`config.mk`:
```
export PLATFORM = asap7
export DESIGN_NAME = signed_divider_seq
export DESIGN_NICKNAME = d
export VERILOG_FILES = /design/src/rtl/signed_divider_seq.sv
export SDC_FILE = /design/constraint.sdc
export NUM_CORES = 1
export LEC_CHECK = 0
export BUFFER_PORTS_ARGS = -buffer_cell BUFx2_ASAP7_75t_R
export CAP_MARGIN = 20
export CORE_MARGIN = 1
export CORE_UTILIZATION = 60
export CORNER = WC
export DETAILED_ROUTE_END_ITERATION = 8
export PLACE_DENSITY = 0.85
export REMOVE_ABC_BUFFERS = 1
export SLEW_MARGIN = 0
export SYNTH_ARGS = -nofsm -noshare
export SYNTH_HDL_FRONTEND = slang
export SYNTH_SLANG_ARGS = --single-unit
```
`constraint.sdc`:
```
# times in ps, capacitances in fF
create_clock -name clk -period 650 [get_ports clk]
set_input_delay 130 -clock clk [delete_from_list [all_inputs] [get_ports clk]]
set_output_delay 130 -clock clk [all_outputs]
set_load 2 [all_outputs]
```
`src/rtl/signed_divider_seq.sv`:
```
// Sequential 16-bit signed divider: restoring shift-subtract on magnitudes, one bit per cycle.
// Optional feature: define DIV_ERR_FLAG_EN to flag divide-by-zero and 16'h8000 / 16'hFFFF overflow.
module signed_divider_seq (
    input  logic        clk,
    input  logic        rst_n,
    input  logic        start,
    input  logic [15:0] dividend,
    input  logic [15:0] divisor,
    output logic        busy,
    output logic        done,
    output logic [15:0] quotient,
    output logic [15:0] remainder,
    output logic        div_err
);

    typedef enum logic [1:0] {StIdle, StCalc, StFix, StDone} state_e;

    state_e      state_q, state_d;
    logic [4:0]  cnt_q, cnt_d;
    logic [15:0] a_q, a_d;
    logic [15:0] b_q, b_d;
    logic [16:0] r_q, r_d;
    logic        a_neg_q, a_neg_d;
    logic        b_neg_q, b_neg_d;
    logic        busy_q, busy_d;
    logic        done_q, done_d;
    logic [15:0] quot_q, quot_d;
    logic [15:0] rem_q, rem_d;

    logic [16:0] r_shift;
    logic [17:0] trial;
    logic        b_zero;

`ifdef DIV_ERR_FLAG_EN
    logic        err_q, err_d;
`endif

    // Partial remainder shifted left with the next dividend bit; trial[17] set means r < b.
    assign r_shift = {r_q[15:0], a_q[15]};
    assign trial   = {1'b0, r_shift} - {2'b00, b_q};
    assign b_zero  = (b_q == 16'h0000);

    always_comb begin
        state_d = state_q;
        cnt_d   = cnt_q;
        a_d     = a_q;
        b_d     = b_q;
        r_d     = r_q;
        a_neg_d = a_neg_q;
        b_neg_d = b_neg_q;
        busy_d  = busy_q;
        done_d  = done_q;
        quot_d  = quot_q;
        rem_d   = rem_q;
`ifdef DIV_ERR_FLAG_EN
        err_d   = err_q;
`endif
        unique case (state_q)
            StIdle: begin
                if (start) begin
                    a_neg_d = dividend[15];
                    b_neg_d = divisor[15];
                    a_d     = dividend[15] ? -dividend : dividend;
                    b_d     = divisor[15] ? -divisor : divisor;
                    r_d     = '0;
                    cnt_d   = 5'd16;
                    busy_d  = 1'b1;
                    state_d = StCalc;
                end
            end
            StCalc: begin
                if (!trial[17]) begin
                    r_d = trial[16:0];
                    a_d = {a_q[14:0], 1'b1};
                end else begin
                    r_d = r_shift;
                    a_d = {a_q[14:0], 1'b0};
                end
                cnt_d = cnt_q - 5'd1;
                if (cnt_q == 5'd1) begin
                    state_d = StFix;
                end
            end
            StFix: begin
                // Remainder follows the dividend sign, so a zero divisor returns the dividend itself.
                if (b_zero) begin
                    quot_d = 16'hFFFF;
                end else begin
                    quot_d = (a_neg_q ^ b_neg_q) ? -a_q : a_q;
                end
                rem_d = a_neg_q ? -r_q[15:0] : r_q[15:0];
`ifdef DIV_ERR_FLAG_EN
                err_d = b_zero || (a_neg_q && b_neg_q && (a_q == 16'h8000) && (b_q == 16'h0001));
`endif
                done_d  = 1'b1;
                state_d = StDone;
            end
            StDone: begin
                done_d  = 1'b0;
                busy_d  = 1'b0;
                state_d = StIdle;
            end
            default: state_d = StIdle;
        endcase
    end

    always_ff @(posedge clk or negedge rst_n) begin
        if (!rst_n) begin
            state_q <= StIdle;
            cnt_q   <= '0;
            a_q     <= '0;
            b_q     <= '0;
            r_q     <= '0;
            a_neg_q <= 1'b0;
            b_neg_q <= 1'b0;
            busy_q  <= 1'b0;
            done_q  <= 1'b0;
            quot_q  <= '0;
            rem_q   <= '0;
`ifdef DIV_ERR_FLAG_EN
            err_q   <= 1'b0;
`endif
        end else begin
            state_q <= state_d;
            cnt_q   <= cnt_d;
            a_q     <= a_d;
            b_q     <= b_d;
            r_q     <= r_d;
            a_neg_q <= a_neg_d;
            b_neg_q <= b_neg_d;
            busy_q  <= busy_d;
            done_q  <= done_d;
            quot_q  <= quot_d;
            rem_q   <= rem_d;
`ifdef DIV_ERR_FLAG_EN
            err_q   <= err_d;
`endif
        end
    end

    assign busy      = busy_q;
    assign done      = done_q;
    assign quotient  = quot_q;
    assign remainder = rem_q;
`ifdef DIV_ERR_FLAG_EN
    assign div_err   = err_q;
`else
    assign div_err   = 1'b0;
`endif

endmodule

```
**Yosys cells after proc, flatten, opt, wreduce, memory -nomap -nowiden**

Index checks and enable logic that the tools add are counted.

- $add $sub $neg: 6
- Equality and inequality tests: 6
- Mux-type cells: 19
- Bitwise gates (word level): 1
- Reduce and logical (&&, ||, !) cells: 9

Operators by type and width:

| cell | count |
|---|---|
| 2-to-1 mux 16 bit | 8 |
| negation 16 bit | 4 |
| case mux 16 bit (2 select lines) | 2 |
| subtractor 17 x 16 -> 18 bit | 1 |
| logical NOT 16 bit | 1 |
| case mux 5 bit (2 select lines) | 1 |
| case mux 2 bit (4 select lines) | 1 |
| AND reduction 2 bit | 4 |
| nonzero test 2 bit | 3 |
| == test 5 x 1 -> 1 bit (second input constant) | 1 |
| 2-to-1 mux 5 bit | 1 |
| subtractor 5 x 1 -> 5 bit (second input constant) | 1 |
| == test 2 bit (second input constant) | 2 |
| 2-to-1 mux 2 bit | 2 |
| != test 2 bit (second input constant) | 2 |
| case mux 1 bit (2 select lines) | 2 |
| == test 2 x 1 -> 1 bit (second input constant) | 1 |
| logical NOT 2 bit | 1 |
| 2-to-1 mux 1 bit | 2 |
| bitwise XOR 1 bit | 1 |

- Flip-flop bits (word level): 91
- Output and inout bits: 35
- Logic and storage cells: 52

**Longest topological paths before layout**

Gate-level depths: netlist of the first run.

- Depth in word-level cells: 4
- Mapped depth: 12
- Mapped depth without buffers: 11

**Worst setup path before layout of the first run**

No wires, ideal clock.

- Kind: input -> register
- Start point: input divisor[4]
- End point: register b_q[14]
- Data arrival time: 567.5 ps
- Setup slack: 48.3 ps
- Stages on the path: 8
- Buffers on the path: 0
- Cell sequence: OR5x1 OR3x1 OR4x1 OR3x1 OR2x2 OA21x2 XOR2x2 OA21x2

- Word-level cells in the longest chain between the ends: 2

RTL lines:

| what | RTL line | RTL |
|---|---|---|
| start: declaration | 8 | `input logic [15:0] divisor,` |
| negation 16 bit | 64 | `b_d = divisor[15] ? -divisor : divisor;` |
| 2-to-1 mux 16 bit | 64 |  |
| end signal: assignment | 112 | `b_q <= '0;` |
| end signal: assignment | 127 | `b_q <= b_d;` |
| end: declaration | 21 | `logic [15:0] b_q, b_d;` |

Every way passes these cells.
A chain may end at the register's enable or synchronous reset.

**Final worst setup path of the first run**

- Start point: register b_q[0]
- End point: register r_q[8]

- Word-level cells in the longest chain between the ends: 3

RTL lines:

| what | RTL line | RTL |
|---|---|---|
| subtractor 17 x 16 -> 18 bit | 40 | `assign trial = {1'b0, r_shift} - {2'b00, b_q};` |
| 2-to-1 mux 16 bit | 72 | `if (!trial[17]) begin` |
| case mux 16 bit (2 select lines) | 58 | `unique case (state_q)` |
| end signal: assignment | 128 | `r_q <= r_d;` |
| end: declaration | 22 | `logic [16:0] r_q, r_d;` |

Every way passes these cells.

==> results.sh, run 1 <==
export IMPL_outcome="finished, final reports clean"
export IMPL_final_cell_mix="DFFASRHQNx1 (91), TIEHIx1 (91), BUFx2 (90)"
export IMPL_wl_m3_um=929
export IMPL_synth_xor_area_frac=0.132
export IMPL_num_vias=6776
export IMPL_cts_htree_levels=3
export IMPL_cts_sinks=91
export IMPL_rr_worst_depth=11
export IMPL_yosysWarnings=1
export IMPL_start_util=0.606
export IMPL_fin_cells=918
export IMPL_power_leakage_nw=984
export IMPL_max_cap_viol_count=0
export IMPL_final_setup_viol_count=0
export IMPL_synth_area_um2=93.9
export IMPL_die_w_um=14.5
export IMPL_pin_count=70
export IMPL_multi_input_area_um2=52.5
export IMPL_ys_seq_elements=91
export IMPL_pre_cts_ws_ps=29.2
export IMPL_ir_drop_mv=2.69
export IMPL_cpPeakStageDelay_ps=108
export IMPL_start_kind="flip-flop"
export IMPL_slew_violations=0
export IMPL_portBuffers=68
export IMPL_overflow=0
export IMPL_gp_congestion=0.562
export IMPL_m2Wirelength_um=616
export IMPL_fillers=763
export IMPL_synth_top_flop_cell="DFFASRHQNx1"
export IMPL_postCtsSetupRepairBufs=0
export IMPL_cts_tree="built"
export IMPL_worstMarginPinSlew_ps=248
export IMPL_fmax_mhz=1660
export IMPL_relSlewSlack=0.225
export IMPL_seqCellArea_um2=34.5
export IMPL_crit_top_cell="AO221x1"
export IMPL_hold_violations=0
export IMPL_skew_ps=7.59
export IMPL_crit_arrival_ps=670
export IMPL_drive_gt1_frac=0.351
export IMPL_synth_simple_gate_area_share=0.156
export IMPL_p_per_area_mw_per_mm2=9310
export IMPL_grt_use_total=0.107
export IMPL_reg2reg_to="r_q[8]$_DFFE_PN0P_"
export IMPL_wl_per_cell_um=1.97
export IMPL_worstPathMaxFanout=4
export IMPL_core_rowCount=46
export IMPL_power_mw=0.980
export IMPL_syn_avg_cell_area_um2=0.138
export IMPL_crit_required_ps=716
export IMPL_rrSetupSlack_ps=46
export IMPL_ys_types=37
export IMPL_slowest_stage="DFFASRHQNx1"
export IMPL_syn_inst=679
export IMPL_synth_comb_area_leader="compound AO/OA/AOI/OAI gates"
export IMPL_cts_buffer_depth=2
export IMPL_fin_crit_ps=604
export IMPL_drt_pass1_iterations=4
export IMPL_ctsHoldBuffers=0
export IMPL_crit_path_end_kind="flip-flop"
export IMPL_chipHeight_um=14.5
export IMPL_yosysSeqAreaShare=0.368
export IMPL_grt_max_degree=58
export IMPL_cp_startpoint="b_q[0]$_DFFE_PN0P_"
export IMPL_hold_class="input pin to asynchronous set/reset pin"
export IMPL_synth_adder_area_share=0.00916
export IMPL_cts_resized=0
export IMPL_fp_coreArea_um2=155
export IMPL_timing_rr_start="b_q[0]$_DFFE_PN0P_"
export IMPL_via_per_inst=7.38
export IMPL_dpl_cell_count=904
export IMPL_cts_inserted_buffers=9
export IMPL_final_period_utilization=0.929
export IMPL_syn2layout_area_growth_pct=12.1
export IMPL_clock_latency_ps=96
export IMPL_fin_ws_ps=46.3
export IMPL_drc_errors=0
export IMPL_final_nets=859
export IMPL_place_hpwl_um=1370
export IMPL_cp_cell_sequence="INVx1 -> NAND2x1 -> FAx1 -> INVx1 -> MAJx2 -> AO221x1 -> AND2x2 -> AO221x1 -> XNOR2x2 -> AND4x1 -> AO221x1"
export IMPL_m4WireLength_um=210
export IMPL_rsz0062_at_grt="false"
export IMPL_synthArstFlopShare=1.00
export IMPL_routed_wl_um=1810
export IMPL_path_clk_slew_ps=39
export IMPL_postRouteAntennaNets=0
export IMPL_antennaDiodeCount=0
export IMPL_dieArea_um2=210
export IMPL_grt_pass1_vias=6276
export IMPL_drt_iter0_drc=185
export IMPL_synth_compound_area_frac=0.263
export IMPL_clockRootBuffer="BUFx4"
export IMPL_crit_type="flip-flop to flip-flop"
export IMPL_grt_pass1_wl_um=2940
-- per-layer routing --
metal / vias to the layer above / share of wire / global-route usage
M1: 2533 / - / -
M2: 3714 / 0.34 / 0.242
M3: 462 / 0.51 / 0.223
M4: 67 / 0.12 / 0.0260
M5: 0 / 0.031 / 0.0303
M6: 0 / 0 / 0
M7: - / 0 / 0
-- synth_stat cells (all sizes together), types with 3 or more instances --
master,number,share of area
OAI21,23,0.029
OR3,24,0.022
AND2,41,0.038
AND5,4,0.0050
NOR2,3,0.0028
OAI22,8,0.012
AND4,10,0.011
AOI21,15,0.019
AOI22,17,0.026
AOI211,5,0.0093
NAND2,28,0.026
AND3,33,0.031
XOR2,10,0.017
DFFASRHQN,91,0.37
BUF,49,0.039
AO221,7,0.011
OA211,6,0.0075
INV,71,0.033
XNOR2,67,0.11
AO21,72,0.067
OR2,13,0.012
AO32,17,0.021
MAJ,5,0.0070
AO22,7,0.0098
OR5,3,0.0037
OA21,40,0.043
-- worst max-delay path: cells and delay by family (launching register included) --
kind / cells / cell delay (ps)
AO/OA/AOI/OAI: 3 / 130
adder cells (fa/ha/maj): 2 / 97
flip-flops: 1 / 108
XOR/XNOR: 1 / 50
buffers and inverters: 2 / 74
AND/OR/NAND/NOR: 3 / 114
-- kinds of logic after synthesis --
| kind of cell | after synthesis |
|---|---|
| DFF | 91 |
| and+or+nand+nor | 162 |
| xor gates and xnor gates | 77 |
| other | 2 |
| adders and majority gates | 6 |
| buffers and inverters | 120 |
| AOI/OAI and AO/OA | 221 |
-- through the flow --
stage	cell area, um^2	hold WS, ps	setup TNS, ps	util
2_1_floorplan	94.2	80.2	-791	-
4_1_cts	105	64.1	0	0.679
3_3_place_gp	104	82.5	0	0.669
5_1_grt	105	59.8	0	0.679
6_report	105	65.3	0	0.679
3_5_place_dp	104	83.1	0	0.669
-- how the worst max path moves through the flow --
| stage | to | slack, ps |
|---|---|---|
| finish | r_q[8]$_DFFE_PN0P_ | 46 |
| global route | r_q[8]$_DFFE_PN0P_ | 32 |
| CTS | r_q[8]$_DFFE_PN0P_ | 54 |
| detailed placement | b_q[14]$_DFFE_PN0P_ | 29 |
| floorplan | quotient[0]$_DFFE_PN0P_ | -49 |
| global placement | b_q[14]$_DFFE_PN0P_ | 33 |
-- where the power goes --
group,switching (mW),internal (mW)
Clock,0.0408,0.0325
Combinational,0.281,0.345
Sequential,0.0644,0.214
Total,0.387,0.592
-- state kept, by name, summed over array words and instances (netlist names), 2 cells and up --
register / cells
remainder: 16
a_q: 16
state_q: 2
quotient: 16
b_q: 16
r_q: 16
cnt_q: 5
-- area by class of cell --
class | instances | share of cell area
multi-input cells | 466 | 0.499
inverters | 71 | 0.0296
clock buffers | 13 | 0.0140
clock inverters | 1 | 0.000831
flip-flops and latches | 91 | 0.328
repair buffers | 92 | 0.0650
well taps | 92 | 0.0255
tie cells | 92 | 0.0382
(Power assumes the default switching activity.)
==> inputs of run 2 (changes only) <==
--- a/config.mk
+++ b/config.mk
@@ -6,12 +6,11 @@
 export NUM_CORES = 1
 export LEC_CHECK = 0
 export BUFFER_PORTS_ARGS = -buffer_cell BUFx2_ASAP7_75t_R
-export CAP_MARGIN = 20
 export CORE_MARGIN = 1
-export CORE_UTILIZATION = 60
+export CORE_UTILIZATION = 58
 export CORNER = WC
 export DETAILED_ROUTE_END_ITERATION = 8
-export PLACE_DENSITY = 0.85
+export PLACE_DENSITY = 0.83
 export REMOVE_ABC_BUFFERS = 1
 export SLEW_MARGIN = 0
 export SYNTH_ARGS = -nofsm -noshare
==> run 2 against run 1 <==
Total power fell by 0.12%; register-to-register slack got worse by 2 ps; final area is essentially flat; sequential cell count did not move; clock power grew 1%; combinational power down 0.6%; routed wire length is 1.3% higher; cell count unchanged; die area increased by 3.0%; critical path type unchanged; non-clock buffer count decreased by 2; largest power group unchanged.
==> results.sh, run 2 (same netlist as run 1, synthesis figures left out) <==
export IMPL_outcome="finished, final reports clean"
export IMPL_crit_top_cell="AO221x1"
export IMPL_slowest_stage="DFFASRHQNx1"
export IMPL_max_cap_viol_count=0
export IMPL_power_leakage_nw=983
export IMPL_crit_path_end_kind="flip-flop"
export IMPL_m4WireLength_um=197
export IMPL_final_cell_mix="DFFASRHQNx1 (91), TIEHIx1 (91), BUFx2 (87)"
export IMPL_pin_count=70
export IMPL_rsz0062_at_grt="false"
export IMPL_crit_required_ps=721
export IMPL_final_setup_viol_count=0
export IMPL_pre_cts_ws_ps=27.0
export IMPL_chipHeight_um=14.7
export IMPL_final_period_utilization=0.932
export IMPL_relSlewSlack=0.226
export IMPL_syn2layout_area_growth_pct=12.1
export IMPL_crit_buf_inv=2
export IMPL_drt_iter0_drc=222
export IMPL_final_nets=857
export IMPL_fmax_mhz=1650
export IMPL_wl_per_cell_um=2.00
export IMPL_cts_htree_levels=3
export IMPL_grt_use_total=0.108
export IMPL_dieArea_um2=217
export IMPL_fillers=811
export IMPL_start_kind="flip-flop"
export IMPL_clock_latency_ps=99
export IMPL_fin_crit_ps=606
export IMPL_cts_resized=0
export IMPL_routed_wl_um=1840
export IMPL_drive_gt1_frac=0.351
export IMPL_clockRootBuffer="BUFx4"
export IMPL_grt_pass1_wl_um=2960
export IMPL_overflow=0
export IMPL_m2Wirelength_um=623
export IMPL_final_util=0.667
export IMPL_postRouteAntennaNets=0
export IMPL_cts_tree="built"
export IMPL_rrSetupSlack_ps=44
export IMPL_grt_pass1_vias=6202
export IMPL_cts_inserted_buffers=9
export IMPL_cpPeakStageDelay_ps=109
export IMPL_cp_top_family="compound AO/OA/AOI/OAI gates"
export IMPL_drt_pass1_iterations=4
export IMPL_ctsHoldBuffers=0
export IMPL_postCtsSetupRepairBufs=0
export IMPL_highest_layer="M5"
export IMPL_wl_m3_um=958
export IMPL_tns_ps=0
export IMPL_place_hpwl_um=1380
export IMPL_crit_type="flip-flop to flip-flop"
export IMPL_antennaDiodeCount=0
export IMPL_hold_violations=0
export IMPL_fp_coreArea_um2=158
export IMPL_grt_max_degree=55
export IMPL_p_per_area_mw_per_mm2=9300
export IMPL_skew_ps=8.06
export IMPL_path_clk_slew_ps=43
export IMPL_worstMarginPinSlew_ps=248
export IMPL_hold_class="input pin to flip-flop"
export IMPL_num_vias=6722
export IMPL_cts_buffer_depth=2
export IMPL_ir_drop_mv=2.54
export IMPL_cp_cell_sequence="INVx1 -> NAND2x1 -> FAx1 -> INVx1 -> MAJx2 -> AO221x1 -> AND2x2 -> AO221x1 -> XNOR2x2 -> AND4x1 -> AO221x1"
export IMPL_cts_sinks=91
export IMPL_portBuffers=68
export IMPL_core_rowCount=46
export IMPL_gp_congestion=0.558
export IMPL_slew_violations=0
export IMPL_via_per_inst=7.32
export IMPL_worstPathMaxFanout=4
export IMPL_crit_arrival_ps=676
export IMPL_drc_errors=0
export IMPL_power_mw=0.978
export IMPL_start_util=0.596
export IMPL_fin_ws_ps=44.2
export IMPL_die_w_um=14.7
[run 2: cell count changes in the layout (fill, tap and decap cells not counted)]
cell    delta
BUFx10     -1
BUFx2      -3
INVx6      +1
INVx4      +1
INVx3      +2
[run 2: final timing paths]
check / from / end / cells past startpoint
worst max-delay path: b_q[0]$_DFFE_PN0P_ / r_q[8]$_DFFE_PN0P_ / 11
worst min-delay path: dividend[14] / a_q[14]$_DFFE_PN0P_ / 3
worst max register to register: b_q[0]$_DFFE_PN0P_ / r_q[8]$_DFFE_PN0P_ / 11
worst min register to register: quotient[10]$_DFFE_PN0P_ / quotient[10]$_DFFE_PN0P_ / 1
max in group asynchronous: rst_n / b_q[6]$_DFFE_PN0P_ / 2
min in group asynchronous: rst_n / quotient[0]$_DFFE_PN0P_ / 1
[run 2: where the power goes]
part	internal [mW]	total, mW	leakage, nW	switching (mW)
Clock	0.0289	0.0742	27.1	0.0453
Combinational	0.344	0.623	745	0.278
Sequential	0.214	0.281	211	0.0669
Total	0.588	0.978	983	0.390
[run 2: metal layers]
layer,GRT usage,up-vias
M7,0,-
M6,0,0
M5,0.0330,0
M4,0.0187,60
M3,0.228,431
M2,0.243,3699
M1,-,2532
[run 2: worst reg2reg max path, delay by kind of cell (launching register included)]
| kind | cells | stage delay (ps) |
|---|---|---|
| xor gates and xnor gates | 1 | 50 |
| AOI/OAI and AO/OA | 3 | 131 |
| buffers and inverters | 2 | 77 |
| and+or+nand+nor | 3 | 115 |
| DFF | 1 | 109 |
| adders and majority gates | 2 | 97 |
[run 2: final cells by class]
class | instances | area, um^2 | share of cell area
Clock buffer | 11 | 1.20 | 0.0114
Tie cell | 92 | 4.02 | 0.0383
Multi-Input combinational cell | 466 | 52.5 | 0.499
Timing Repair Buffer | 90 | 6.69 | 0.0636
Clock inverter | 5 | 0.437 | 0.00416
Tap cell | 92 | 2.68 | 0.0255
Sequential cell | 91 | 34.5 | 0.328
Inverter | 71 | 3.12 | 0.0297
[run 2: through the flow]
stage | cells | instance area (um^2) | hold WS, ps
final | 918 | 105 | 61.4
after global routing | 918 | 105 | 55.7
after CTS | 918 | 105 | 59.5
after detailed placement | 902 | 104 | 83.6
after global placement | 902 | 104 | 82.5
after floorplan | 720 | 94.2 | 80.2
==> inputs of run 3 (changes only) <==
==> constraint.sdc (replaced) <==
# times in ps, capacitances in fF
create_clock -name clk -period 700 [get_ports clk]
set_input_delay 140 -clock clk [delete_from_list [all_inputs] [get_ports clk]]
set_output_delay 140 -clock clk [all_outputs]
set_load 2 [all_outputs]
==> run 3 against run 2 <==
Sequential power decreased by 5%; combinational power decreased by 9.0%; non-clock buffer count decreased by 12; cell count decreased by 1.3%; via count increased by 1.8%; setup slack improved by 42 ps; routed wire length decreased by 0.27%; clock skew decreased by 0.75 ps; final area decreased by 0.91%; clock power decreased by 9.6%; die area unchanged; critical endpoint unchanged.
==> results.sh, run 3 (same netlist as run 1, synthesis figures left out) <==
export IMPL_die_w_um=14.7
export IMPL_crit_buf_inv=2
export IMPL_slowest_stage="DFFASRHQNx1"
export IMPL_final_period_utilization=0.876
export IMPL_fillers=811
export IMPL_worstPathMaxFanout=7
export IMPL_tns_ps=0
export IMPL_antennaDiodeCount=0
export IMPL_wl_per_cell_um=2.02
export IMPL_final_nets=845
export IMPL_syn2layout_area_growth_pct=11.0
export IMPL_rrSetupSlack_ps=86
export IMPL_chipHeight_um=14.7
export IMPL_m2Wirelength_um=630
export IMPL_cts_resized=0
export IMPL_relSlewSlack=0.162
export IMPL_fmax_mhz=1630
export IMPL_fin_ws_ps=86.5
export IMPL_m4WireLength_um=197
export IMPL_crit_type="flip-flop to flip-flop"
export IMPL_clockRootBuffer="BUFx4"
export IMPL_power_mw=0.902
export IMPL_start_util=0.596
export IMPL_skew_ps=7.31
export IMPL_final_util=0.661
export IMPL_final_setup_viol_count=0
export IMPL_drt_iter0_drc=200
export IMPL_via_per_inst=7.55
export IMPL_crit_top_cell="AO221x1"
export IMPL_postRouteAntennaNets=0
export IMPL_highest_layer="M5"
export IMPL_cpPeakStageDelay_ps=141
export IMPL_hold_violations=0
export IMPL_num_vias=6842
export IMPL_grt_pass1_wl_um=2970
export IMPL_cts_inserted_buffers=9
export IMPL_cp_cell_sequence="INVx2 -> FAx1 -> INVx1 -> MAJx2 -> AO221x1 -> AND2x2 -> AO221x1 -> XNOR2x2 -> AND4x1 -> AO221x1"
export IMPL_crit_path_end_kind="flip-flop"
export IMPL_cp_top_family="flip-flops"
export IMPL_pin_count=70
export IMPL_crit_arrival_ps=680
export IMPL_drive_gt1_frac=0.342
export IMPL_fin_cells=906
export IMPL_portBuffers=68
export IMPL_cts_sinks=91
export IMPL_outcome="finished, final reports clean"
export IMPL_final_cell_area_um2=104
export IMPL_dpl_cell_area_um2=103
export IMPL_seqCellArea_um2=34.5
export IMPL_overflow=0
export IMPL_ir_drop_mv=2.37
export IMPL_start_kind="flip-flop"
export IMPL_fin_crit_ps=614
export IMPL_multi_input_area_um2=52.5
export IMPL_max_cap_viol_count=0
export IMPL_gp_congestion=0.545
export IMPL_pre_cts_ws_ps=35.3
export IMPL_cts_htree_levels=3
export IMPL_postCtsSetupRepairBufs=0
export IMPL_grt_use_total=0.106
export IMPL_drc_errors=0
export IMPL_fp_coreArea_um2=158
export IMPL_crit_required_ps=766
export IMPL_core_rowCount=46
export IMPL_dpl_cell_count=890
export IMPL_path_clk_slew_ps=39
export IMPL_routed_wl_um=1830
export IMPL_power_leakage_nw=965
export IMPL_wl_m3_um=947
export IMPL_grt_pass1_vias=6189
export IMPL_worstMarginPinSlew_ps=268
export IMPL_rsz0062_at_grt="false"
export IMPL_place_hpwl_um=1350
export IMPL_clock_latency_ps=95
export IMPL_final_cell_mix="DFFASRHQNx1 (91), TIEHIx1 (91), BUFx2 (79)"
export IMPL_drt_pass1_iterations=4
export IMPL_dieArea_um2=217
export IMPL_ctsHoldBuffers=0
export IMPL_slew_violations=0
export IMPL_p_per_area_mw_per_mm2=8660
export IMPL_cts_buffer_depth=2
export IMPL_grt_max_degree=54
export IMPL_hold_class="input pin to flip-flop"
export IMPL_hold_slack_ps=75.3
export IMPL_cts_tree="built"
run 3: path summary, 6_finish.rpt:
| check | from | to | depth (start not counted) |
|---|---|---|---|
| worst min-delay path | dividend[14] | a_q[14]$_DFFE_PN0P_ | 3 |
| worst max register to register | r_q[0]$_DFFE_PN0P_ | r_q[8]$_DFFE_PN0P_ | 10 |
| min in group asynchronous | rst_n | quotient[4]$_DFFE_PN0P_ | 1 |
| worst max-delay path | r_q[0]$_DFFE_PN0P_ | r_q[8]$_DFFE_PN0P_ | 10 |
| max in group asynchronous | rst_n | b_q[11]$_DFFE_PN0P_ | 2 |
| worst min register to register | quotient[2]$_DFFE_PN0P_ | quotient[2]$_DFFE_PN0P_ | 1 |
run 3: tightest hold or removal path: cells and delay by family:
kind / cells / cell delay (ps)
xor+xnor: 1 / 19
buf+inv: 1 / 27
compound gates: 1 / 13
run 3: cell type report:
type                            instances  area share
Sequential cell                        91       0.331
Tie cell                               92      0.0386
Clock buffer                           15      0.0143
Inverter                               71      0.0299
Timing Repair Buffer                   78      0.0555
Clock inverter                          1    0.000839
Tap cell                               92      0.0257
Multi-Input combinational cell        466       0.504
run 3: report_power, final:
part           internal (mW)  switching, mW  total (mW)  leakage [nW]
registers              0.199         0.0690       0.268           211
clock network         0.0287         0.0384      0.0671          25.2
logic                  0.316          0.250       0.567           729
total                  0.544          0.357       0.902           965
run 3: routing by layer:
layer  up-vias  global-route usage
M1        2505                   -
M2        3808               0.242
M3         468               0.223
M4          61              0.0208
M5           0              0.0332
M6           0                   0
M7           -                   0
